The PDK used here is IHP SG13G2 with a modified .lib file: the timing, capacitance and power values were changed, while the .lef, .gds and wire RC files are unchanged. All results below are for the modified .lib, and differ from what the original PDK gives.

### src/rtl/encrypt_config.sv
// ============================================================================
// Package     : encrypt_config
// Description : Shared constants and types for the crypt share scheduler.
//               Holds the three rotating XOR keys, the requester and key
//               index types, the in-flight tag record, and the helpers that
//               map a key index to its key and advance the index.
// Revision    : 1.0 - initial release
// ============================================================================
`default_nettype none

package encrypt_config;

   localparam logic [7:0] XOR_KEY1 = 8'hA5;
   localparam logic [7:0] XOR_KEY2 = 8'h5A;
   localparam logic [7:0] XOR_KEY3 = 8'hC3;

   localparam int NUM_KEYS = 3;

   typedef logic       req_id_t;
   typedef logic [1:0] key_idx_t;

   // Owner record carried alongside each byte in the shared datapath
   typedef struct packed {
      logic    vld;
      req_id_t owner;
   } tag_t;

   function automatic logic [7:0] key_of(input key_idx_t idx);
      logic [7:0] key;
      case (idx)
         2'd1:    key = XOR_KEY2;
         2'd2:    key = XOR_KEY3;
         default: key = XOR_KEY1;
      endcase
      return key;
   endfunction

   // Rotate 0 -> 1 -> 2 -> 0
   function automatic key_idx_t next_idx(input key_idx_t idx);
      return (idx == key_idx_t'(NUM_KEYS - 1)) ? key_idx_t'(0) : idx + 2'd1;
   endfunction

endpackage

`default_nettype wire

### src/rtl/crypt_rr_arbiter.sv
// ============================================================================
// Module      : crypt_rr_arbiter
// Description : Two-requester arbiter for the shared XOR datapath.
//               Default build: round-robin, the pointer owner wins a
//               conflict and the pointer moves to the other requester after
//               every grant. With CRYPT_SCHED_FIXED_PRIO_EN defined,
//               requester 0 always wins and no pointer exists.
// Ports       : clk   - clock
//               rst   - asynchronous active-high reset
//               req_i - request vector {req1, req0}
//               gnt_o - combinational grant vector, forced 0 during reset
// Revision    : 1.0 - initial release
// ============================================================================
`default_nettype none

module crypt_rr_arbiter
   import encrypt_config::*;
(
   input  logic       clk,
   input  logic       rst,
   input  logic [1:0] req_i,
   output logic [1:0] gnt_o
);

   logic [1:0] w_gnt;

`ifdef CRYPT_SCHED_FIXED_PRIO_EN
   // Strict priority has no state, so the clock is not needed here
   logic w_unused_clk;
   assign w_unused_clk = clk;

   assign w_gnt = {req_i[1] & ~req_i[0], req_i[0]};
`else
   req_id_t ptr_q;

   assign w_gnt[0] = req_i[0] & (~req_i[1] | (ptr_q == 1'b0));
   assign w_gnt[1] = req_i[1] & (~req_i[0] | (ptr_q == 1'b1));

   always_ff @(posedge clk or posedge rst) begin
      if (rst) begin
         ptr_q <= 1'b0;
      end else if (w_gnt[0]) begin
         ptr_q <= 1'b1;
      end else if (w_gnt[1]) begin
         ptr_q <= 1'b0;
      end
   end
`endif

   assign gnt_o = w_gnt & {2{~rst}};

endmodule

`default_nettype wire

### src/rtl/crypt_share_scheduler.sv
// ============================================================================
// Module      : crypt_share_scheduler
// Description : Shares one external XOR datapath between two requesters.
//               Accepts one byte per clock, attaches a per-requester rotating
//               key, tracks ownership of in-flight bytes and steers results
//               back to the owner. Flags sticky protocol errors when result
//               valids and tracked tags disagree.
//               Macro CRYPT_SCHED_FIXED_PRIO_EN selects strict priority
//               (requester 0 wins) in place of round-robin arbitration.
// Ports       : clk, rst               - clock, async active-high reset
//               req0/1, din0/1         - requester byte offers
//               key_clr0/1             - restart requester key rotation
//               gnt0/1                 - combinational accept
//               crypt_en/din/key       - registered datapath drive
//               crypt_v/dout           - datapath result
//               v0/1, dout0/1          - registered result to the owner
//               err                    - sticky protocol error
// Revision    : 1.0 - initial release
// ============================================================================
`default_nettype none

module crypt_share_scheduler
   import encrypt_config::*;
#(
   parameter int LATENCY = 2
)
(
   input  logic       clk,
   input  logic       rst,
   input  logic       req0,
   input  logic       req1,
   input  logic [7:0] din0,
   input  logic [7:0] din1,
   input  logic       key_clr0,
   input  logic       key_clr1,
   output logic       gnt0,
   output logic       gnt1,
   output logic       crypt_en,
   output logic [7:0] crypt_din,
   output logic [7:0] crypt_key,
   input  logic       crypt_v,
   input  logic [7:0] crypt_dout,
   output logic       v0,
   output logic       v1,
   output logic [7:0] dout0,
   output logic [7:0] dout1,
   output logic       err
);

   logic [1:0] w_gnt;
   req_id_t    w_sel;
   logic [7:0] w_din;
   logic [7:0] w_key;
   logic       w_clr;
   key_idx_t   w_idx;
   key_idx_t   idx0_d, idx1_d;
   key_idx_t   idx0_q, idx1_q;
   logic       crypt_en_q;
   logic [7:0] crypt_din_q, crypt_key_q;
   req_id_t    owner_q;
   tag_t       tag_q [0:LATENCY];
   tag_t       w_head;
   logic       v0_d, v1_d;
   logic       v0_q, v1_q;
   logic [7:0] dout0_q, dout1_q;
   logic       err_q;

   crypt_rr_arbiter u_arb (
      .clk   (clk),
      .rst   (rst),
      .req_i ({req1, req0}),
      .gnt_o (w_gnt)
   );

   assign gnt0 = w_gnt[0];
   assign gnt1 = w_gnt[1];

   always_comb begin
      w_sel = w_gnt[1];
      w_din = w_sel ? din1     : din0;
      w_clr = w_sel ? key_clr1 : key_clr0;
      w_idx = w_sel ? idx1_q   : idx0_q;
      // A clear coinciding with a grant uses KEY1 now and KEY2 next
      w_key = w_clr ? XOR_KEY1 : key_of(w_idx);

      idx0_d = idx0_q;
      if (w_gnt[0]) begin
         idx0_d = key_clr0 ? key_idx_t'(1) : next_idx(idx0_q);
      end else if (key_clr0) begin
         idx0_d = key_idx_t'(0);
      end

      idx1_d = idx1_q;
      if (w_gnt[1]) begin
         idx1_d = key_clr1 ? key_idx_t'(1) : next_idx(idx1_q);
      end else if (key_clr1) begin
         idx1_d = key_idx_t'(0);
      end
   end

   // The tag line starts alongside the datapath's own input register, so
   // the head lines up with crypt_v for the same byte.
   assign w_head = tag_q[LATENCY];
   assign v0_d   = crypt_v & w_head.vld & (w_head.owner == 1'b0);
   assign v1_d   = crypt_v & w_head.vld & (w_head.owner == 1'b1);

   always_ff @(posedge clk or posedge rst) begin
      if (rst) begin
         crypt_en_q  <= 1'b0;
         crypt_din_q <= '0;
         crypt_key_q <= '0;
         owner_q     <= 1'b0;
         idx0_q      <= '0;
         idx1_q      <= '0;
         v0_q        <= 1'b0;
         v1_q        <= 1'b0;
         dout0_q     <= '0;
         dout1_q     <= '0;
         err_q       <= 1'b0;
         for (int i = 0; i <= LATENCY; i++) begin
            tag_q[i] <= '0;
         end
      end else begin
         crypt_en_q <= |w_gnt;
         if (|w_gnt) begin
            crypt_din_q <= w_din;
            crypt_key_q <= w_key;
            owner_q     <= w_sel;
         end
         tag_q[0] <= '{vld: crypt_en_q, owner: owner_q};
         for (int i = 1; i <= LATENCY; i++) begin
            tag_q[i] <= tag_q[i-1];
         end
         idx0_q <= idx0_d;
         idx1_q <= idx1_d;
         v0_q   <= v0_d;
         v1_q   <= v1_d;
         if (v0_d) begin
            dout0_q <= crypt_dout;
         end
         if (v1_d) begin
            dout1_q <= crypt_dout;
         end
         if (crypt_v != w_head.vld) begin
            err_q <= 1'b1;
         end
      end
   end

   assign crypt_en  = crypt_en_q;
   assign crypt_din = crypt_din_q;
   assign crypt_key = crypt_key_q;
   assign v0        = v0_q;
   assign v1        = v1_q;
   assign dout0     = dout0_q;
   assign dout1     = dout1_q;
   assign err       = err_q;

endmodule

`default_nettype wire

### config.mk
export PLATFORM = ihp-sg13g2
export DESIGN_NAME = crypt_share_scheduler
export DESIGN_NICKNAME = d
export VERILOG_FILES = /design/src/rtl/encrypt_config.sv /design/src/rtl/crypt_rr_arbiter.sv /design/src/rtl/crypt_share_scheduler.sv
export SDC_FILE = /design/constraint.sdc
export NUM_CORES = 1
export LEC_CHECK = 0
export BUFFER_PORTS_ARGS = -buffer_cell sg13g2_buf_2
export CORE_MARGIN = 22
export CORE_UTILIZATION = 53
export CTS_CLUSTER_DIAMETER = 40
export DETAILED_ROUTE_END_ITERATION = 10
export LIB_FILES = /design/modified/sg13g2_stdcell_typ_1p20V_25C.lib
export PLACE_DENSITY = 0.94
export SLEW_MARGIN = 20
export SYNTH_ARGS = -nofsm -noshare
export SYNTH_HDL_FRONTEND = slang
export SYNTH_SLANG_ARGS = --single-unit
export TNS_END_PERCENT = 10
### constraint.sdc
create_clock -name clk -period 2.65 [get_ports clk]
set_input_delay 0 -clock clk [delete_from_list [all_inputs] [get_ports clk]]
set_output_delay 0 -clock clk [all_outputs]
set_load 0.02 [all_outputs]
### ihp-sg13g2_excerpts/config.mk
# Excerpt of ihp-sg13g2/config.mk
# The design's config.mk overrides what is set with ?=.
export DONT_USE_CELLS += \
sg13g2_lgcp_1 \
sg13g2_sighold \
sg13g2_slgcp_1 \
sg13g2_dfrbp_2
export IO_PLACER_V ?= Metal2
export IO_PLACER_H ?= Metal3
export CORE_MARGIN ?= 17.5
export PLACE_DENSITY ?= 0.65
export MIN_ROUTING_LAYER    ?= Metal2
export MAX_ROUTING_LAYER    ?= Metal5
### ihp-sg13g2_excerpts/tech.lef
# Excerpt of ihp-sg13g2/lef/sg13g2_tech.lef
LAYER Metal1
  TYPE ROUTING ;
  DIRECTION HORIZONTAL ;
  PITCH 0.42 ;
  WIDTH 0.16 ;
END Metal1
LAYER Metal2
  TYPE ROUTING ;
  DIRECTION VERTICAL ;
  PITCH 0.48 ;
  WIDTH 0.20 ;
END Metal2
LAYER Metal3
  TYPE ROUTING ;
  DIRECTION HORIZONTAL ;
  PITCH 0.42 ;
  WIDTH 0.20 ;
END Metal3
LAYER Metal4
  TYPE ROUTING ;
  DIRECTION VERTICAL ;
  PITCH 0.48 ;
  WIDTH 0.20 ;
END Metal4
LAYER Metal5
  TYPE ROUTING ;
  DIRECTION HORIZONTAL ;
  PITCH 0.42 ;
  WIDTH 0.20 ;
END Metal5
# Excerpt of ihp-sg13g2/lef/sg13g2_stdcell.lef
SITE CoreSite
  CLASS CORE ;
  SIZE 0.48 BY 3.78 ;
END CoreSite
### ihp-sg13g2_excerpts/setRC.tcl
# Excerpt of ihp-sg13g2/setRC.tcl
# kohm/um and pF/um, for estimates until the routed wires are extracted.
set_layer_rc -layer Metal2 -resistance 2.53519E-03 -capacitance 1.69121E-04
set_layer_rc -layer Metal3 -resistance 1.54329E-03 -capacitance 1.82832E-04
set_layer_rc -layer Metal4 -resistance 6.31424E-04 -capacitance 1.66454E-04
set_layer_rc -layer Metal5 -resistance 6.84051E-04 -capacitance 8.57431E-05
set_wire_rc -signal -resistance 2.07259E-03 -capacitance 1.73072E-04
set_wire_rc -clock -resistance 2.48603E-03 -capacitance 1.44812E-04
### ihp-sg13g2_excerpts/modified/cells.lib
/* modified .lib: these are not the original PDK's values */
/* An excerpt, not the whole library; the values are the modified ones that the flow read. It holds,
   for a selection of cell families, the type with the most instances after synthesis (run 1). Some
   cells of the worst setup path after layout (run 1) are included. Delay tables are given for some
   arcs of that path, cut to the rows and columns near its slews and loads. The other tables are
   samples, cut to their first index points. Other cells, attributes and tables are omitted. */
/* /design/modified/sg13g2_stdcell_typ_1p20V_25C.lib (modified) */
library (sg13g2_stdcell_typ_1p20V_25C) {
  delay_model : table_lookup;
  capacitive_load_unit (1,pf);
  leakage_power_unit : "1pW";
  time_unit : "1ns";
  voltage_unit : "1V";
  nom_voltage : 1.2;
  power_lut_template (POWER_7x7ds1) {
    variable_1 : input_transition_time;
    variable_2 : total_output_net_capacitance;
  }
  lu_table_template (TIMING_DELAY_7x7ds1) {
    variable_1 : input_net_transition;
    variable_2 : total_output_net_capacitance;
  }
  power_lut_template (passive_POWER_7x1ds1) {
    variable_1 : input_transition_time;
  }
  cell (sg13g2_a21o_1) {
    area : 12.7008;
    cell_leakage_power : 144.049;
    pin (X) {
      direction : "output";
      function : "((A1*A2)+B1)";
      max_capacitance : 0.3;
      timing () {
        related_pin : "A1";
        timing_sense : positive_unate;
        timing_type : combinational;
        cell_rise (TIMING_DELAY_7x7ds1) {
          index_1 ("0.0186, 0.0966");
          index_2 ("0.001, 0.0234, 0.039");
          values ( \
            "0.0428074, 0.0802738, 0.103601", \
            "0.0618208, 0.0993533, 0.122669" \
          );
        }
      }
    }
    pin (A1) {
      direction : "input";
      capacitance : 0.00236429;
      rise_capacitance : 0.00235768;
      fall_capacitance : 0.00237092;
    }
    pin (A2) {
      direction : "input";
      capacitance : 0.00244239;
      rise_capacitance : 0.00248071;
      fall_capacitance : 0.00240405;
    }
    pin (B1) {
      direction : "input";
      capacitance : 0.00228952;
      rise_capacitance : 0.00234549;
      fall_capacitance : 0.00223356;
    }
  }
  cell (sg13g2_buf_1) {
    area : 7.2576;
    cell_leakage_power : 69.4997;
    pin (X) {
      direction : "output";
      function : "A";
      max_capacitance : 0.3;
      timing () {
        related_pin : "A";
        timing_sense : positive_unate;
        timing_type : combinational;
        cell_rise (TIMING_DELAY_7x7ds1) {
          index_1 ("0.0186, 0.0966");
          index_2 ("0.001, 0.0234, 0.039");
          values ( \
            "0.0442338, 0.10263, 0.141413", \
            "0.0738471, 0.132813, 0.171659" \
          );
        }
      }
    }
    pin (A) {
      direction : "input";
      capacitance : 0.00176544;
      rise_capacitance : 0.00178833;
      fall_capacitance : 0.00174256;
    }
  }
  cell (sg13g2_buf_2) {
    area : 9.072;
    pin (X) {
      direction : "output";
      function : "A";
      max_capacitance : 0.6;
      timing () {
        related_pin : "A";
        timing_sense : positive_unate;
        timing_type : combinational;
        cell_rise (TIMING_DELAY_7x7ds1) {
          index_1 ("0.0186, 0.0966");
          index_2 ("0.001, 0.0468, 0.078");
          values ( \
            "0.0499008, 0.11232, 0.151271", \
            "0.0832225, 0.146603, 0.185512" \
          );
        }
      }
    }
    pin (A) {
      direction : "input";
      capacitance : 0.00204302;
      rise_capacitance : 0.00207714;
      fall_capacitance : 0.00200891;
    }
  }
  cell (sg13g2_dfrbpq_1) {
    area : 48.9888;
    cell_leakage_power : 229.732;
    pin (Q) {
      direction : "output";
      function : "IQ";
      max_capacitance : 0.3;
      timing () {
        related_pin : "CLK";
        timing_sense : non_unate;
        timing_type : rising_edge;
        cell_rise (TIMING_DELAY_7x7ds1) {
          index_1 ("0.0186, 0.0966, 0.174");
          index_2 ("0.001, 0.0234");
          values ( \
            "0.0953503, 0.135149", \
            "0.118269, 0.158418", \
            "0.133927, 0.174003" \
          );
        }
      }
    }
    pin (CLK) {
      direction : "input";
      capacitance : 0.00268659;
      rise_capacitance : 0.00288027;
      fall_capacitance : 0.00246063;
      internal_power () {
        rise_power (passive_POWER_7x1ds1) {
          index_1 ("0.0186, 0.0966");
          values ( \
            "0.0166807, 0.0160974" \
          );
        }
      }
    }
    pin (D) {
      direction : "input";
      capacitance : 0.00137703;
      rise_capacitance : 0.00136724;
      fall_capacitance : 0.00138683;
    }
    pin (RESET_B) {
      direction : "input";
      capacitance : 0.00493406;
      rise_capacitance : 0.00494369;
      fall_capacitance : 0.00492603;
    }
    ff (IQ,IQN) {
      clear : "RESET_B'";
      clocked_on : "CLK";
      next_state : "D";
    }
  }
  cell (sg13g2_dlygate4sd3_1) {
    area : 16.3296;
    pin (X) {
      direction : "output";
      function : "A";
      max_capacitance : 0.3;
      timing () {
        related_pin : "A";
        timing_sense : positive_unate;
        timing_type : combinational;
        cell_fall (TIMING_DELAY_7x7ds1) {
          index_1 ("0.0186, 0.0966");
          index_2 ("0.001, 0.0234");
          values ( \
            "0.319448, 0.388976", \
            "0.357847, 0.427354" \
          );
        }
      }
    }
    pin (A) {
      direction : "input";
      capacitance : 0.00117137;
      rise_capacitance : 0.00115686;
      fall_capacitance : 0.00118587;
    }
  }
  cell (sg13g2_inv_1) {
    area : 5.4432;
    cell_leakage_power : 30.2415;
    pin (Y) {
      direction : "output";
      function : "!(A)";
      max_capacitance : 0.3;
      timing () {
        related_pin : "A";
        timing_sense : negative_unate;
        timing_type : combinational;
        cell_rise (TIMING_DELAY_7x7ds1) {
          index_1 ("0.0186, 0.0966, 0.174, 0.3294");
          index_2 ("0.001, 0.0234, 0.039");
          values ( \
            "0.0195365, 0.0806521, 0.12173", \
            "0.0378417, 0.12101, 0.163725", \
            "0.0469863, 0.152978, 0.200675", \
            "0.0583775, 0.202433, 0.262593" \
          );
        }
      }
    }
    pin (A) {
      direction : "input";
      capacitance : 0.00255203;
      rise_capacitance : 0.00259809;
      fall_capacitance : 0.00250598;
    }
  }
  cell (sg13g2_mux2_1) {
    area : 18.144;
    cell_leakage_power : 125.633;
    pin (X) {
      direction : "output";
      function : "(!S*A0)+(S*A1)";
      max_capacitance : 0.3;
      timing () {
        related_pin : "A0";
        timing_sense : positive_unate;
        timing_type : combinational;
        cell_rise (TIMING_DELAY_7x7ds1) {
          index_1 ("0.0186, 0.0966, 0.174");
          index_2 ("0.001, 0.0234, 0.039");
          values ( \
            "0.0653205, 0.123709, 0.160411", \
            "0.0946831, 0.153347, 0.190128", \
            "0.114664, 0.174066, 0.210966" \
          );
        }
      }
      internal_power () {
        related_pin : "S";
        rise_power (POWER_7x7ds1) {
          index_1 ("0.0186, 0.0966, 0.174");
          index_2 ("0.001, 0.0234, 0.039");
          values ( \
            "0.0111644, 0.0116326, 0.0116664", \
            "0.0110521, 0.0114965, 0.0115683", \
            "0.0110137, 0.011371, 0.0114468" \
          );
        }
      }
    }
    pin (A0) {
      direction : "input";
      capacitance : 0.00275274;
      rise_capacitance : 0.00279478;
      fall_capacitance : 0.0027107;
    }
    pin (A1) {
      direction : "input";
      capacitance : 0.00285576;
      rise_capacitance : 0.00289763;
      fall_capacitance : 0.0028139;
    }
    pin (S) {
      direction : "input";
      capacitance : 0.00499981;
      rise_capacitance : 0.00504562;
      fall_capacitance : 0.00495399;
    }
  }
  cell (sg13g2_nand3_1) {
    area : 9.072;
    pin (Y) {
      direction : "output";
      function : "!(A*B*C)";
      max_capacitance : 0.3;
      timing () {
        related_pin : "A";
        timing_sense : negative_unate;
        timing_type : combinational;
        cell_fall (TIMING_DELAY_7x7ds1) {
          index_1 ("0.0966, 0.174, 0.3294");
          index_2 ("0.0234, 0.039");
          values ( \
            "0.169323, 0.242326", \
            "0.196817, 0.271264", \
            "0.242741, 0.324577" \
          );
        }
      }
    }
    pin (A) {
      direction : "input";
      capacitance : 0.00221742;
      rise_capacitance : 0.00224512;
      fall_capacitance : 0.00218973;
    }
    pin (B) {
      direction : "input";
      capacitance : 0.00231731;
      rise_capacitance : 0.00239848;
      fall_capacitance : 0.00223613;
    }
    pin (C) {
      direction : "input";
      capacitance : 0.00229396;
      rise_capacitance : 0.00238719;
      fall_capacitance : 0.00220073;
    }
  }
  cell (sg13g2_nand3b_1) {
    area : 12.7008;
    cell_leakage_power : 63.2263;
    pin (Y) {
      direction : "output";
      function : "!(!A_N*B*C)";
      max_capacitance : 0.3;
    }
    pin (A_N) {
      direction : "input";
      capacitance : 0.00171137;
      rise_capacitance : 0.00173444;
      fall_capacitance : 0.00168829;
    }
    pin (B) {
      direction : "input";
      capacitance : 0.00228928;
      rise_capacitance : 0.00237067;
      fall_capacitance : 0.00220788;
    }
    pin (C) {
      direction : "input";
      capacitance : 0.00230218;
      rise_capacitance : 0.00239559;
      fall_capacitance : 0.00220877;
    }
  }
  cell (sg13g2_nor2_1) {
    area : 7.2576;
    cell_leakage_power : 67.168;
    pin (Y) {
      direction : "output";
      function : "!(A+B)";
      max_capacitance : 0.3;
      timing () {
        related_pin : "A";
        timing_sense : negative_unate;
        timing_type : combinational;
        cell_rise (TIMING_DELAY_7x7ds1) {
          index_1 ("0.0186, 0.0966");
          index_2 ("0.001, 0.0234, 0.039");
          values ( \
            "0.0247493, 0.102021, 0.154991", \
            "0.0387103, 0.120384, 0.173531" \
          );
        }
      }
    }
    pin (A) {
      direction : "input";
      capacitance : 0.00270621;
      rise_capacitance : 0.00268084;
      fall_capacitance : 0.00273157;
    }
    pin (B) {
      direction : "input";
      capacitance : 0.00259796;
      rise_capacitance : 0.00266357;
      fall_capacitance : 0.00253235;
    }
  }
  cell (sg13g2_o21ai_1) {
    area : 9.072;
    cell_leakage_power : 79.7832;
    pin (Y) {
      direction : "output";
      function : "!((A1+A2)*B1)";
      max_capacitance : 0.3;
      timing () {
        related_pin : "A1";
        timing_sense : negative_unate;
        timing_type : combinational;
        cell_rise (TIMING_DELAY_7x7ds1) {
          index_1 ("0.0186, 0.0966, 0.174");
          index_2 ("0.001, 0.0234, 0.039");
          values ( \
            "0.0454522, 0.152066, 0.225069", \
            "0.0648368, 0.174102, 0.247297", \
            "0.0774411, 0.19296, 0.266423" \
          );
        }
      }
      internal_power () {
        related_pin : "B1";
        rise_power (POWER_7x7ds1) {
          index_1 ("0.0186, 0.0966");
          index_2 ("0.001, 0.0234, 0.039");
          values ( \
            "0.00246838, 0.00321691, 0.0032058", \
            "0.00224484, 0.0028729, 0.0029297" \
          );
        }
      }
    }
    pin (A1) {
      direction : "input";
      capacitance : 0.00242752;
      rise_capacitance : 0.00249421;
      fall_capacitance : 0.00236082;
    }
    pin (A2) {
      direction : "input";
      capacitance : 0.00240523;
      rise_capacitance : 0.00253983;
      fall_capacitance : 0.00227064;
    }
    pin (B1) {
      direction : "input";
      capacitance : 0.00231093;
      rise_capacitance : 0.00237573;
      fall_capacitance : 0.00224614;
    }
  }
  cell (sg13g2_or2_1) {
    area : 9.072;
    cell_leakage_power : 86.1713;
    pin (X) {
      direction : "output";
      function : "(A+B)";
      max_capacitance : 0.3;
      timing () {
        related_pin : "A";
        timing_sense : positive_unate;
        timing_type : combinational;
        cell_rise (TIMING_DELAY_7x7ds1) {
          index_1 ("0.0186, 0.0966, 0.174");
          index_2 ("0.001, 0.0234");
          values ( \
            "0.0512937, 0.11133", \
            "0.0851127, 0.145625", \
            "0.106922, 0.168226" \
          );
        }
      }
    }
    pin (A) {
      direction : "input";
      capacitance : 0.00162938;
      rise_capacitance : 0.00162314;
      fall_capacitance : 0.00163561;
    }
    pin (B) {
      direction : "input";
      capacitance : 0.0015161;
      rise_capacitance : 0.00155031;
      fall_capacitance : 0.00148188;
    }
  }
  cell (sg13g2_xor2_1) {
    area : 14.5152;
    cell_leakage_power : 120.131;
    pin (X) {
      direction : "output";
      function : "(A^B)";
      max_capacitance : 0.3;
      timing () {
        related_pin : "A";
        timing_sense : non_unate;
        timing_type : combinational;
        cell_rise (TIMING_DELAY_7x7ds1) {
          index_1 ("0.0186, 0.0966, 0.174");
          index_2 ("0.001, 0.0234");
          values ( \
            "0.0522663, 0.169694", \
            "0.0777322, 0.199153", \
            "0.0933165, 0.223951" \
          );
        }
      }
    }
    pin (A) {
      direction : "input";
      capacitance : 0.00568782;
      rise_capacitance : 0.00575551;
      fall_capacitance : 0.00562011;
    }
    pin (B) {
      direction : "input";
      capacitance : 0.00508425;
      rise_capacitance : 0.0051646;
      fall_capacitance : 0.00500391;
    }
  }
}
Results with the modified .lib:
### Word-level counts from Yosys, hierarchy flattened

Index checks and enable logic that the tools add are counted.

| cells by class | value |
|---|---|
| add/sub/neg operators | 2 |
| equal/unequal tests | 5 |
| mux-type cells | 15 |
| bitwise operators | 13 |
| reduce and logical (&&, ||, !) cells | 4 |

Operator list:

| operator | count |
|---|---|
| 2-to-1 mux 2 bit | 9 |
| 2-to-1 mux 8 bit | 2 |
| case mux 8 bit (2 select lines) | 1 |
| equality test 2 bit, second input constant | 3 |
| nonzero test 2 bit | 3 |
| bitwise AND 1 bit | 5 |
| inverter 1 bit | 5 |
| adder 2 x 1 -> 2 bit, second input constant | 2 |
| 2-to-1 mux 1 bit | 3 |
| bitwise AND 2 bit | 1 |
| equality test 2 x 1 -> 1 bit, second input constant | 1 |
| OR 1 bit | 2 |
| OR reduction 2 bit | 1 |
| != test 1 bit | 1 |

| word-level totals | value |
|---|---|
| flip-flop bits (word level) | 48 |

### Logic depth before layout (Yosys ltp)

Gate-level depths: netlist (run 1).

| logic depth | value |
|---|---|
| word-level depth | 8 |
| depth in mapped cells | 5 |
| mapped depth without buffers | 4 |

### Modules after synthesis

Synthesis (run 1) repeated with hierarchy kept, for this count alone.

| unflattened totals | value |
|---|---|
| cell total of the unflattened synthesis | 153 |
| area, all modules | 3289.4 µm² |

Modules (own cells, without submodules):

| module | instances | cells each | area each (µm²) | seq. area each (µm²) |
|---|---|---|---|---|
| crypt_share_scheduler | 1 | 145 | 3180.6 | 2106.5 |
| crypt_rr_arbiter | 1 | 8 | 108.9 | 49.0 |

### Least setup slack after synthesis (run 1)

Ideal clock, no wire load.

| timing path | value |
|---|---|
| kind | in2reg |
| from | input rst |
| to | register idx0_q[1] |
| library setup time | 0.070 ns |
| arrival time | 1.047 ns |
| data required time | 2.580 ns |
| slack | 1.533 ns |
| cell stages on the path | 4 |
| path through | inv_1 > nand3_1 > mux2_1 > nor2b_1 |

| between the ends | value |
|---|---|
| cells in the longest elaborated chain, start to end | 3 |

RTL lines:

| item | line | RTL |
|---|---|---|
| start: declaration | crypt_share_scheduler.sv:29 | `input logic rst,` |
| inverter 1 bit * | crypt_rr_arbiter.sv:50 | `assign gnt_o = w_gnt & {2{~rst}};` |
| bitwise AND 2 bit * | crypt_rr_arbiter.sv:50 |  |
| 2-to-1 mux 2 bit / nonzero test 2 bit (equally long branches) | n/a |  |
| end signal: assignment | crypt_share_scheduler.sv:134 | `idx0_q <= idx0_d;` |
| end: declaration | crypt_share_scheduler.sv:57 | `key_idx_t idx0_q, idx1_q;` |

Every way passes the cells marked *; elsewhere a longest branch is shown, timed or not.
A chain may end at the register's enable or synchronous reset.

### Worst setup path in the final report (run 1)

| timing path | value |
|---|---|
| from | input rst |
| to | output gnt0 |

| between the ends | value |
|---|---|
| cells in the longest elaborated chain, start to end | 2 |

RTL lines:

| item | line | RTL |
|---|---|---|
| inverter 1 bit | crypt_rr_arbiter.sv:50 |  |
| bitwise AND 2 bit | crypt_rr_arbiter.sv:50 |  |
| end: declaration | crypt_share_scheduler.sv:36 | `output logic gnt0,` |

No other way between the ends.

### The excerpt's cells in the synthesized netlist (run 1)

Cells by type:

| cell | count | area of all instances (µm²) |
|---|---|---|
| dfrbpq_1 | 44 | 2155.5 |
| mux2_1 | 31 | 562.5 |
| o21ai_1 | 8 | 72.6 |
| inv_1 | 7 | 38.1 |
| buf_1 | 5 | 36.3 |
| a21o_1 | 4 | 50.8 |
| nor2_1 | 4 | 29.0 |
| nand3b_1 | 3 | 38.1 |
| nand3_1 | 3 | 27.2 |
| xor2_1 | 2 | 29.0 |
| buf_2 | 2 | 18.1 |
| or2_1 | 1 | 9.1 |
| other types (12) | 20 | 239.5 |
| total | 134 | 3305.8 |

### Slew, load and delay along the final worst setup path (run 1)

Extracted parasitics: loads include the wires, and delays are computed at the effective capacitance, not at the whole load.

| start of the path | value |
|---|---|
| kind | in2out |
| arrival at the input port | 0.0000 ns |

Arc by arc:

| cell | arc | transitions | wire delay to the input (ns) | input slew (ns) | load (pF) | cell delay (ns) |
|---|---|---|---|---|---|---|
| dlygate4sd3_1 | A -> X | fall -> fall | 0.0000 | 0.0001 | 0.0045 | 0.3212 |
| buf_2 | A -> X | fall -> fall | 0.0000 | 0.0365 | 0.0194 | 0.0836 |
| inv_1 | A -> Y | fall -> rise | 0.0003 | 0.0372 | 0.0052 | 0.0365 |
| buf_1 | A -> X | rise -> rise | 0.0000 | 0.0303 | 0.0386 | 0.1445 |
| nand3_1 | A -> Y | rise -> fall | 0.0002 | 0.1448 | 0.0241 | 0.1894 |
| inv_1 | A -> Y | fall -> rise | 0.0003 | 0.1735 | 0.0024 | 0.0536 |
| buf_2 | A -> X | rise -> rise | 0.0000 | 0.0432 | 0.0222 | 0.0892 |

| at the end point | value |
|---|---|
| arrival time | 0.9193 ns |
| data required time | 2.6500 ns |
| slack | 1.7307 ns |

Results with the modified .lib:
==> out/qor.yml, run 1 <==
outcome: "finished, final reports clean"
dr.pass1.iters: 6
worst_pin_slew_ns: 0.238
yosys-top-cells-count: "dfrbpq_1 (44), mux2_1 (31), o21ai_1 (8)"
htree_levels: 3
cp.arrival_ns: 0.92
core-area_mm2: 0.00595
ys_ff_latch: 44
yosysUniqueCellTypes: 24
hold_viol: 0
wl_metal2_um: 3340
rows: 20
tap_cells: 0
drc: 0
cts_made_buffers: 9
synth_nets: 165
fp.dieH_um: 123
clk_path_buf_depth: 2
clock_latency_ns: 0.18
yosysTopAreaCellShare: 0.652
grt_pass1_wl_um: 9750
ctsResizeCount: 0
cap_violations: 0
path_max_fanout: 8
grt_pass1_vias: 1388
end_kind: "output port"
place_congestion: 0.597
drtIter0Drc: 49
fmax_mhz: 1090
yosysTopAreaCell: "dfrbpq_1"
wl_metal3_um: 3080
cp_data_required_time_ns: 2.65
vias: 1298
rsz0062_at_grt: "no"
wl_per_cell_um: 27.5
worst_clock_skew_ns: 0.00193
synthFlopType: "dfrbpq_1"
via_per_inst: 5.55
slew_headroom: 0.905
yosysMostFrequentCell: "dfrbpq_1"
setup_violations: 0
overflow: 0
initial_core_util: 0.555
wirelength_um: 6440
antenna_found_initial: 0
area.growth.synth_to_final_pct: 32.1
place_ws_ns: 1.90
leakagePower_uw: 0.0903
seq_area_frac_synth: 0.652
syn_avg_cell_area_um2: 24.7
finalCritPeriodShare: 0.347
ant_nets: 0
io_buffers: 68
netlist_area_mm2: 0.00331
dp_hpwl_um: 5050
critPathKind: "in -> out"
vdd_drop_max_mv: 2.41
path_clk_slew_ns: 0.04
metal4_length_um: 13
hold_class: "in -> reg"
ys_warn_count: 1
period_needed_ns: 0.919
finalSetupTns_ns: 0
grt_max_degree: 9
final_layout_size_suffix_gt1_frac: 0.372
pin_count: 69
root_buffer: "buf_4"
power_density_mw_per_mm2: 533
fin_nets: 263
synthesis.instances: 134
maxSlewViolCount: 0
antenna_cells: 0
worst_setup_path_start_kind: "input pin"
grt_usage: 0.0590
cts.sinks: 44
cts_tree: "done"
ys_top_cells_by_area: "dfrbpq_1 (65%), mux2_1 (17%), o21ai_1 (2.2%)"
worst_slack_ns: 1.73
die_w_um: 123
drv_fanout: 0
die-area_mm2: 0.0151
==> layer usage <==
metal,up-vias,track usage,share of wire
Metal1,691,-,-
Metal2,599,0.145,0.52
Metal3,8,0.0971,0.48
Metal4,0,0,0.0020
Metal5,-,0,0
==> sequential cells by signal, indices dropped and copies added (netlist names), 2 cells and up <==
name / flops
dout0: 8
idx0_q: 2
crypt_din: 8
dout1: 8
idx1_q: 2
crypt_key: 4
tag_q: 6
==> cells by family (layout without fill, tap and decap cells) <==
family,Yosys count,after routing,share of synthesized area
flip-flops,44,44,0.652
multiplexers,33,33,0.182
AND/OR/NAND/NOR,22,22,0.0642
AO/OA/AOI/OAI,17,17,0.0543
buffers and inverters,16,116,0.0384
XOR/XNOR,2,2,0.00878
==> cell type report <==
| class | count | area (µm²) |
|---|---|---|
| fillers | 240 | 1590 |
| flip-flops and latches | 44 | 2160 |
| inverters | 8 | 49.0 |
| multi-input cells | 74 | 1020 |
| clock buffers | 13 | 189 |
| repair buffers | 95 | 949 |
==> report_power, final <==
part / internal [µW] / total, µW / switching [µW]
logic: 197 / 352 / 155
registers: 1580 / 1620 / 37.4
clock network: 220 / 353 / 133
==> worst paths after layout <==
check,start,to,slack [ns],cells past startpoint
setup / recovery,rst,gnt0,1.73,7
hold / removal,req0,crypt_key[0]$_DFFE_PP0P_,0.03,4
setup reg to reg,u_arb.ptr_q$_DFFE_PP0P_,idx1_q[1]$_DFFE_PP0P_,1.88,4
hold reg to reg,tag_q[5]$_DFF_PP0_,tag_q[3]$_DFF_PP0_,0.12,0
max in group asynchronous,rst,dout1[5]$_DFFE_PP0P_,1.77,6
min in group asynchronous,rst,crypt_din[4]$_DFFE_PP0P_,0.49,4
==> placed cells by master (no fill, tap or decap), types with 4 or more instances in the layout <==
cell           synthesis  final
a21o_1                 4      4
buf_1                  5     12
buf_2                  2     68
buf_4                  0     13
dfrbpq_1              44     44
dlygate4sd3_1          0     15
inv_1                  7      7
mux2_1                31     31
nor2_1                 4      4
o21ai_1                8      8
==> what timing repair did <==
action                    CTS  global route
hold buffers               15             0
setup buffers               0             0
hold endpoints to repair   26             0
==> critical path, stage by stage <==
cell	delay, ns
dlygate4sd3_1	0.32
buf_2	0.08
inv_1	0.04
buf_1	0.14
nand3_1	0.19
inv_1	0.05
buf_2	0.09
==> per-stage QoR <==
| stage | cell area [µm²] | total power (µW) | hold WS [ns] | utilization | std cells |
|---|---|---|---|---|---|
| 2_1_floorplan | 3310 | 1820 | 0.0299 | - | 134 |
| 3_3_place_gp | 3930 | 1960 | 0.0949 | 0.661 | 206 |
| 3_5_place_dp | 3930 | 1970 | 0.100 | 0.661 | 206 |
| 4_1_cts | 4370 | 2330 | 0.0177 | 0.734 | 234 |
| 5_1_grt | 4370 | 2380 | 0.0257 | 0.734 | 234 |
| 6_report | 4370 | 2320 | 0.0257 | 0.734 | 234 |
(Power assumes the default switching activity.)
==> run 2, diff against run 1 <==
CORE_UTILIZATION = 50   (was 53)
PLACE_DENSITY = 0.9   (was 0.94)
clock period = 0.85 ns   (was 2.65 ns; I/O delays follow)
Results with the modified .lib:
==> out/qor.yml, run 2 (same netlist as run 1, synthesis figures left out) <==
outcome: "finished, final reports clean"  # unchanged
layout_common_cells: "buf_2 (70), dfrbpq_1 (44), mux2_1 (31), dlygate4sd3_1 (15), buf_4 (13)"  # was buf_2 (68), dfrbpq_1 (44), mux2_1 (31), dlygate4sd3_1 (15), buf_4 (13)
maxSlewViolCount: 0  # unchanged
grt_max_degree: 9  # unchanged
end_kind: "register"  # was output port
htree_levels: 3  # unchanged
grt_pass1_vias: 1442  # was 1,388
wl_metal3_um: 3230  # was 3080 µm
path_clk_slew_ns: 0.04  # about the same
period_needed_ns: 0.802
final_layout_size_suffix_gt1_frac: 0.383  # was 0.372
place_congestion: 0.603  # was 0.597
combPwrFrac: 0.150  # was 0.151
hold_class: "in -> async"  # was in -> reg
clock_latency_ns: 0.19  # was 0.18 ns
fmax_mhz: 1250
power_density_mw_per_mm2: 1660  # was 533 mW/mm²
place_ws_ns: 0.134  # was 1.90 ns
pin_count: 69  # unchanged
hold_ws_ns: 0.0184  # was 0.0257 ns
crit_buf_inv: 4  # was 6
worst_clock_skew_ns: 0.00211  # was 0.00193 ns
ant_nets: 0  # unchanged
cp_cell_sequence: "dlygate4sd3_1, buf_2, o21ai_1, inv_4, buf_1, mux2_1"  # was dlygate4sd3_1, buf_2, inv_1, buf_1, nand3_1, inv_1, buf_2
antenna_found_initial: 0  # unchanged
worst_pin_slew_ns: 0.207  # was 0.238 ns
io_buffers: 68  # unchanged
critPathKind: "in -> reg"  # was in -> out
clk_path_buf_depth: 2  # unchanged
wirelength_um: 6460  # was 6440 µm
cts.sinks: 44  # unchanged
hold_viol: 0  # unchanged
antenna_cells: 0  # unchanged
drv_fanout: 0  # unchanged
area.growth.synth_to_final_pct: 32.4  # was 32.1%
path_max_fanout: 6  # was 8
initial_core_util: 0.513  # was 0.555
pwr-share-seq: 0.698  # was 0.697
via_per_inst: 5.46  # was 5.55
wl_per_cell_um: 27.5  # about the same
dp_hpwl_um: 4960  # was 5050 µm
drtIter0Drc: 52  # was 49
leakagePower_uw: 0.111  # was 0.0903 µW
finalSetupTns_ns: 0  # unchanged
switching_share: 0.140  # about the same
die_w_um: 125  # was 123 µm
rsz0062_at_grt: "no"  # unchanged
finalCritPeriodShare: 0.943
fp.dieH_um: 125  # was 123 µm
power.total_uw: 7250  # was 2320 µW
wl_metal2_um: 3210  # was 3340 µm
vias: 1283  # was 1,298
root_buffer: "buf_4"  # unchanged
cts_made_buffers: 9  # unchanged
grt_pass1_wl_um: 9910  # was 9750 µm
core-area_mm2: 0.00644  # was 0.00595 mm²
fin_nets: 264  # was 263
setup_violations: 0  # unchanged
cp_top_family: "buffers and inverters"  # unchanged
vdd_drop_max_mv: 6.25  # was 2.41 mV
cpPeakStageDelay_ns: 0.32  # about the same
die-area_mm2: 0.0157  # was 0.0151 mm²
slew_headroom: 0.917  # was 0.905
dr.pass1.iters: 3  # was 6
overflow: 0  # unchanged
worst_setup_path_start_kind: "input pin"  # unchanged
rows: 21  # was 20
drc: 0  # unchanged
cp.arrival_ns: 0.92  # about the same
cts_tree: "done"  # unchanged
p_int_uw: 6240  # was 2000 µW
tap_cells: 0  # unchanged
grt_usage: 0.0589  # was 0.0590
cap_violations: 0  # unchanged
cp_data_required_time_ns: 0.97  # was 2.65 ns
pwr-share-clk: 0.152  # about the same
worst_slack_ns: 0.0482  # was 1.73 ns
final_common_cell: "buf_2"  # unchanged
crit_slowest_cell: "dlygate4sd3_1"  # unchanged
p_switching_uw: 1010  # was 326 µW
metal4_length_um: 26  # was 13 µm
-- run 2: cell count changes in the layout (fill, tap and decap cells not counted), sizes merged --
cell / before / now
buf: 93 / 94
-- run 2: stage by stage --
step	utilization	cell area [µm²]	instances
after floorplan	-	3310	134
after global placement	0.612	3940	207
after detailed placement	0.612	3940	207
after CTS	0.680	4380	235
after global routing	0.680	4380	235
final	0.680	4380	235
-- run 2: path summary, 6_finish.rpt --
check / start / cells past startpoint / endpoint / slack [ns]
setup / recovery: req1 / 6 / crypt_din[2]$_DFFE_PP0P_ / 0.05
hold / removal: rst / 2 / crypt_din[1]$_DFFE_PP0P_ / 0.02
setup reg to reg: u_arb.ptr_q$_DFFE_PP0P_ / 4 / idx1_q[1]$_DFFE_PP0P_ / 0.10
hold reg to reg: tag_q[2]$_DFF_PP0_ / 0 / tag_q[0]$_DFF_PP0_ / 0.12
max in group asynchronous: rst / 4 / err$_DFFE_PP0P_ / 0.47
min in group clk: rst / 5 / crypt_key[5]$_DFFE_PP0P_ / 0.02
-- run 2: cell type report --
type,instances,area (µm²)
Sequential cell,44,2160
Fill cell,286,2060
Multi-Input combinational cell,74,1020
Timing Repair Buffer,96,960
Clock buffer,13,189
Inverter,8,50.8
-- run 2: repair_timing --
action | CTS | global route
setup buffers | 0 | 0
setup endpoints to repair | 0 | 3
hold endpoints to repair | 26 | 0
hold buffers | 15 | 0
gates resized for setup | 0 | 1
-- run 2: layer usage --
layer | global-route usage | up-vias | part of all wire
Metal2 | 0.138 | 583 | 0.50
Metal3 | 0.102 | 6 | 0.50
Metal1 | - | 694 | -
Metal5 | 0 | - | 0
Metal4 | 0 | 0 | 0.0040
-- run 2: power groups by stage --
stage,combinational (µW),sequential [µW],clock [µW]
global route,1160,5090,1210
global placement,1030,5090,0
detailed placement,1040,5090,0
finish,1090,5060,1100
CTS,1100,5050,1130
floorplan,404,5270,0
==> run 3, diff against run 2 <==
CAP_MARGIN = 25   (was unset)
CORE_ASPECT_RATIO = 0.8   (was unset)
Results with the modified .lib:
==> out/qor.yml, run 3 (same netlist as run 1, synthesis figures left out) <==
antenna_found_initial: 0  # unchanged
area.growth.synth_to_final_pct: 33.4  # was 32.4%
rows: 19  # was 21
cts.sinks: 44  # unchanged
period_needed_ns: 0.838  # was 0.802 ns
slew_headroom: 0.919  # was 0.917
cap_violations: 0  # unchanged
finalCritPeriodShare: 0.986  # was 0.943
worst_slack_ns: 0.0119  # was 0.0482 ns
switching_share: 0.137  # was 0.140
metal4_length_um: 91  # was 26 µm
wirelength_um: 6340  # was 6460 µm
wl_metal3_um: 2710  # was 3230 µm
pin_count: 69  # unchanged
io_buffers: 68  # unchanged
path_max_fanout: 6  # unchanged
fill_cells: 278  # was 286
fin_nets: 264  # unchanged
layout_common_cells: "buf_2 (67), dfrbpq_1 (44), mux2_1 (31), buf_4 (14), dlygate4sd3_1 (14)"  # was buf_2 (70), dfrbpq_1 (44), mux2_1 (31), dlygate4sd3_1 (15), buf_4 (13)
drtIter0Drc: 25  # was 52
via_per_inst: 5.43  # was 5.46
critPathKind: "in -> reg"  # unchanged
die-area_mm2: 0.0157  # about the same
place_ws_ns: 0.166  # was 0.134 ns
pwr-share-clk: 0.150  # was 0.152
cp.arrival_ns: 0.95  # was 0.92 ns
grt_max_degree: 9  # unchanged
p_switching_uw: 990  # was 1010 µW
wl_metal2_um: 3540  # was 3210 µm
cts_setup_buffers: 0  # unchanged
worst_pin_slew_ns: 0.204  # was 0.207 ns
tap_cells: 0  # unchanged
finalNonFillerCells: 235  # unchanged
antenna_cells: 0  # unchanged
dr.pass1.iters: 4  # was 3
fmax_mhz: 1190  # was 1250 MHz
htree_levels: 3  # unchanged
final_common_cell: "buf_2"  # unchanged
rsz0062_at_grt: "yes"  # was no
fp.dieH_um: 117  # was 125 µm
grt_pass1_wl_um: 9330  # was 9910 µm
p_int_uw: 6240  # about the same
place_congestion: 0.602  # was 0.603
hold_class: "in -> reg"  # was in -> async
outcome: "finished, final reports clean"  # unchanged
ant_nets: 0  # unchanged
cp_data_required_time_ns: 0.96  # was 0.97 ns
root_buffer: "buf_4"  # unchanged
setup_violations: 0  # unchanged
hold_viol: 0  # unchanged
dp_hpwl_um: 4890  # was 4960 µm
path_clk_slew_ns: 0.04  # about the same
initial_core_util: 0.507  # was 0.513
grt_usage: 0.0567  # was 0.0589
clk_path_buf_depth: 2  # unchanged
combPwrFrac: 0.151  # was 0.150
maxSlewViolCount: 0  # unchanged
drv_fanout: 0  # unchanged
vias: 1277  # was 1,283
cts_tree: "done"  # unchanged
worst_setup_path_start_kind: "input pin"  # unchanged
grt_pass1_vias: 1357  # was 1,442
final_layout_size_suffix_gt1_frac: 0.383  # unchanged
clock_latency_ns: 0.18  # was 0.19 ns
worst_clock_skew_ns: 0.00347  # was 0.00211 ns
die_w_um: 135  # was 125 µm
drc: 0  # unchanged
pwr-share-seq: 0.699  # was 0.698
placed_cells: 207  # unchanged
leakagePower_uw: 0.116  # was 0.111 µW
vdd_drop_max_mv: 14.3  # was 6.25 mV
overflow: 0  # unchanged
core-area_mm2: 0.00652  # was 0.00644 mm²
power_density_mw_per_mm2: 1640  # was 1660 mW/mm²
wl_per_cell_um: 27.0  # was 27.5 µm
end_kind: "register"  # unchanged
cts_made_buffers: 9  # unchanged
[run 3: cell count changes in the layout (fill, tap and decap cells not counted)]
cell / change
dlygate4sd3_1: -1
buf_4: +1
buf_8: +2
buf_2: -3
dlygate4sd2_1: +1
[run 3: critical path, stage by stage]
cell and delay, ns:
dlygate4sd3_1 0.33, buf_8 0.07, nor2b_1 0.07, nand4_1 0.10, a21oi_1 0.05, dlygate4sd3_1 0.32
[run 3: power groups by stage]
| stage | registers, µW | logic [µW] | clock network, µW |
|---|---|---|---|
| after floorplan | 5270 | 404 | 0 |
| after global placement | 5090 | 1010 | 0 |
| after detailed placement | 5100 | 1030 | 0 |
| after CTS | 5060 | 1080 | 1120 |
| after global routing | 5090 | 1150 | 1180 |
| final | 5060 | 1090 | 1090 |
[run 3: stage by stage]
stage                     hold slack (ns)  setup TNS, ns   util  total power [µW]  cell area, µm²
after floorplan                    0.0299              0      -              5670            3310
after global routing              0.00995        -0.0134  0.677              7420            4410
final                              0.0346              0  0.677              7230            4410
after detailed placement           0.0964              0  0.605              6130            3940
after global placement             0.0969              0  0.605              6110            3940
after CTS                          0.0201              0  0.672              7260            4380
[run 3: worst paths after layout]
path,depth (start not counted),endpoint,slack (ns),from
setup / recovery,6,idx1_q[1]$_DFFE_PP0P_,0.01,req1
hold / removal,3,crypt_din[3]$_DFFE_PP0P_,0.03,din1[3]
setup reg to reg,4,idx1_q[1]$_DFFE_PP0P_,0.06,u_arb.ptr_q$_DFFE_PP0P_
hold reg to reg,0,tag_q[3]$_DFF_PP0_,0.12,tag_q[5]$_DFF_PP0_
max in group asynchronous,5,tag_q[0]$_DFF_PP0_,0.20,rst
min in group asynchronous,3,idx0_q[0]$_DFFE_PP0P_,0.21,rst
[run 3: layer usage]
metal,track usage,part of all wire,vias up
Metal5,0,0,-
Metal2,0.144,0.56,563
Metal3,0.0891,0.43,17
Metal4,0,0.014,0
Metal1,-,-,697
[run 3: final cells by class]
cell class,instances,area (µm²),share of cell area
inverters,8,50.8,0.0115
flip-flops and latches,44,2160,0.489
multi-input cells,74,1020,0.232
repair buffers,96,992,0.225
clock buffers,13,189,0.0428
[run 3: timing repair]
item / 4_1_cts / 5_1_grt
setup endpoints to repair: 0 / 11
hold endpoints to repair: 26 / 0
hold buffers: 15 / 0
resized for setup: 0 / 5
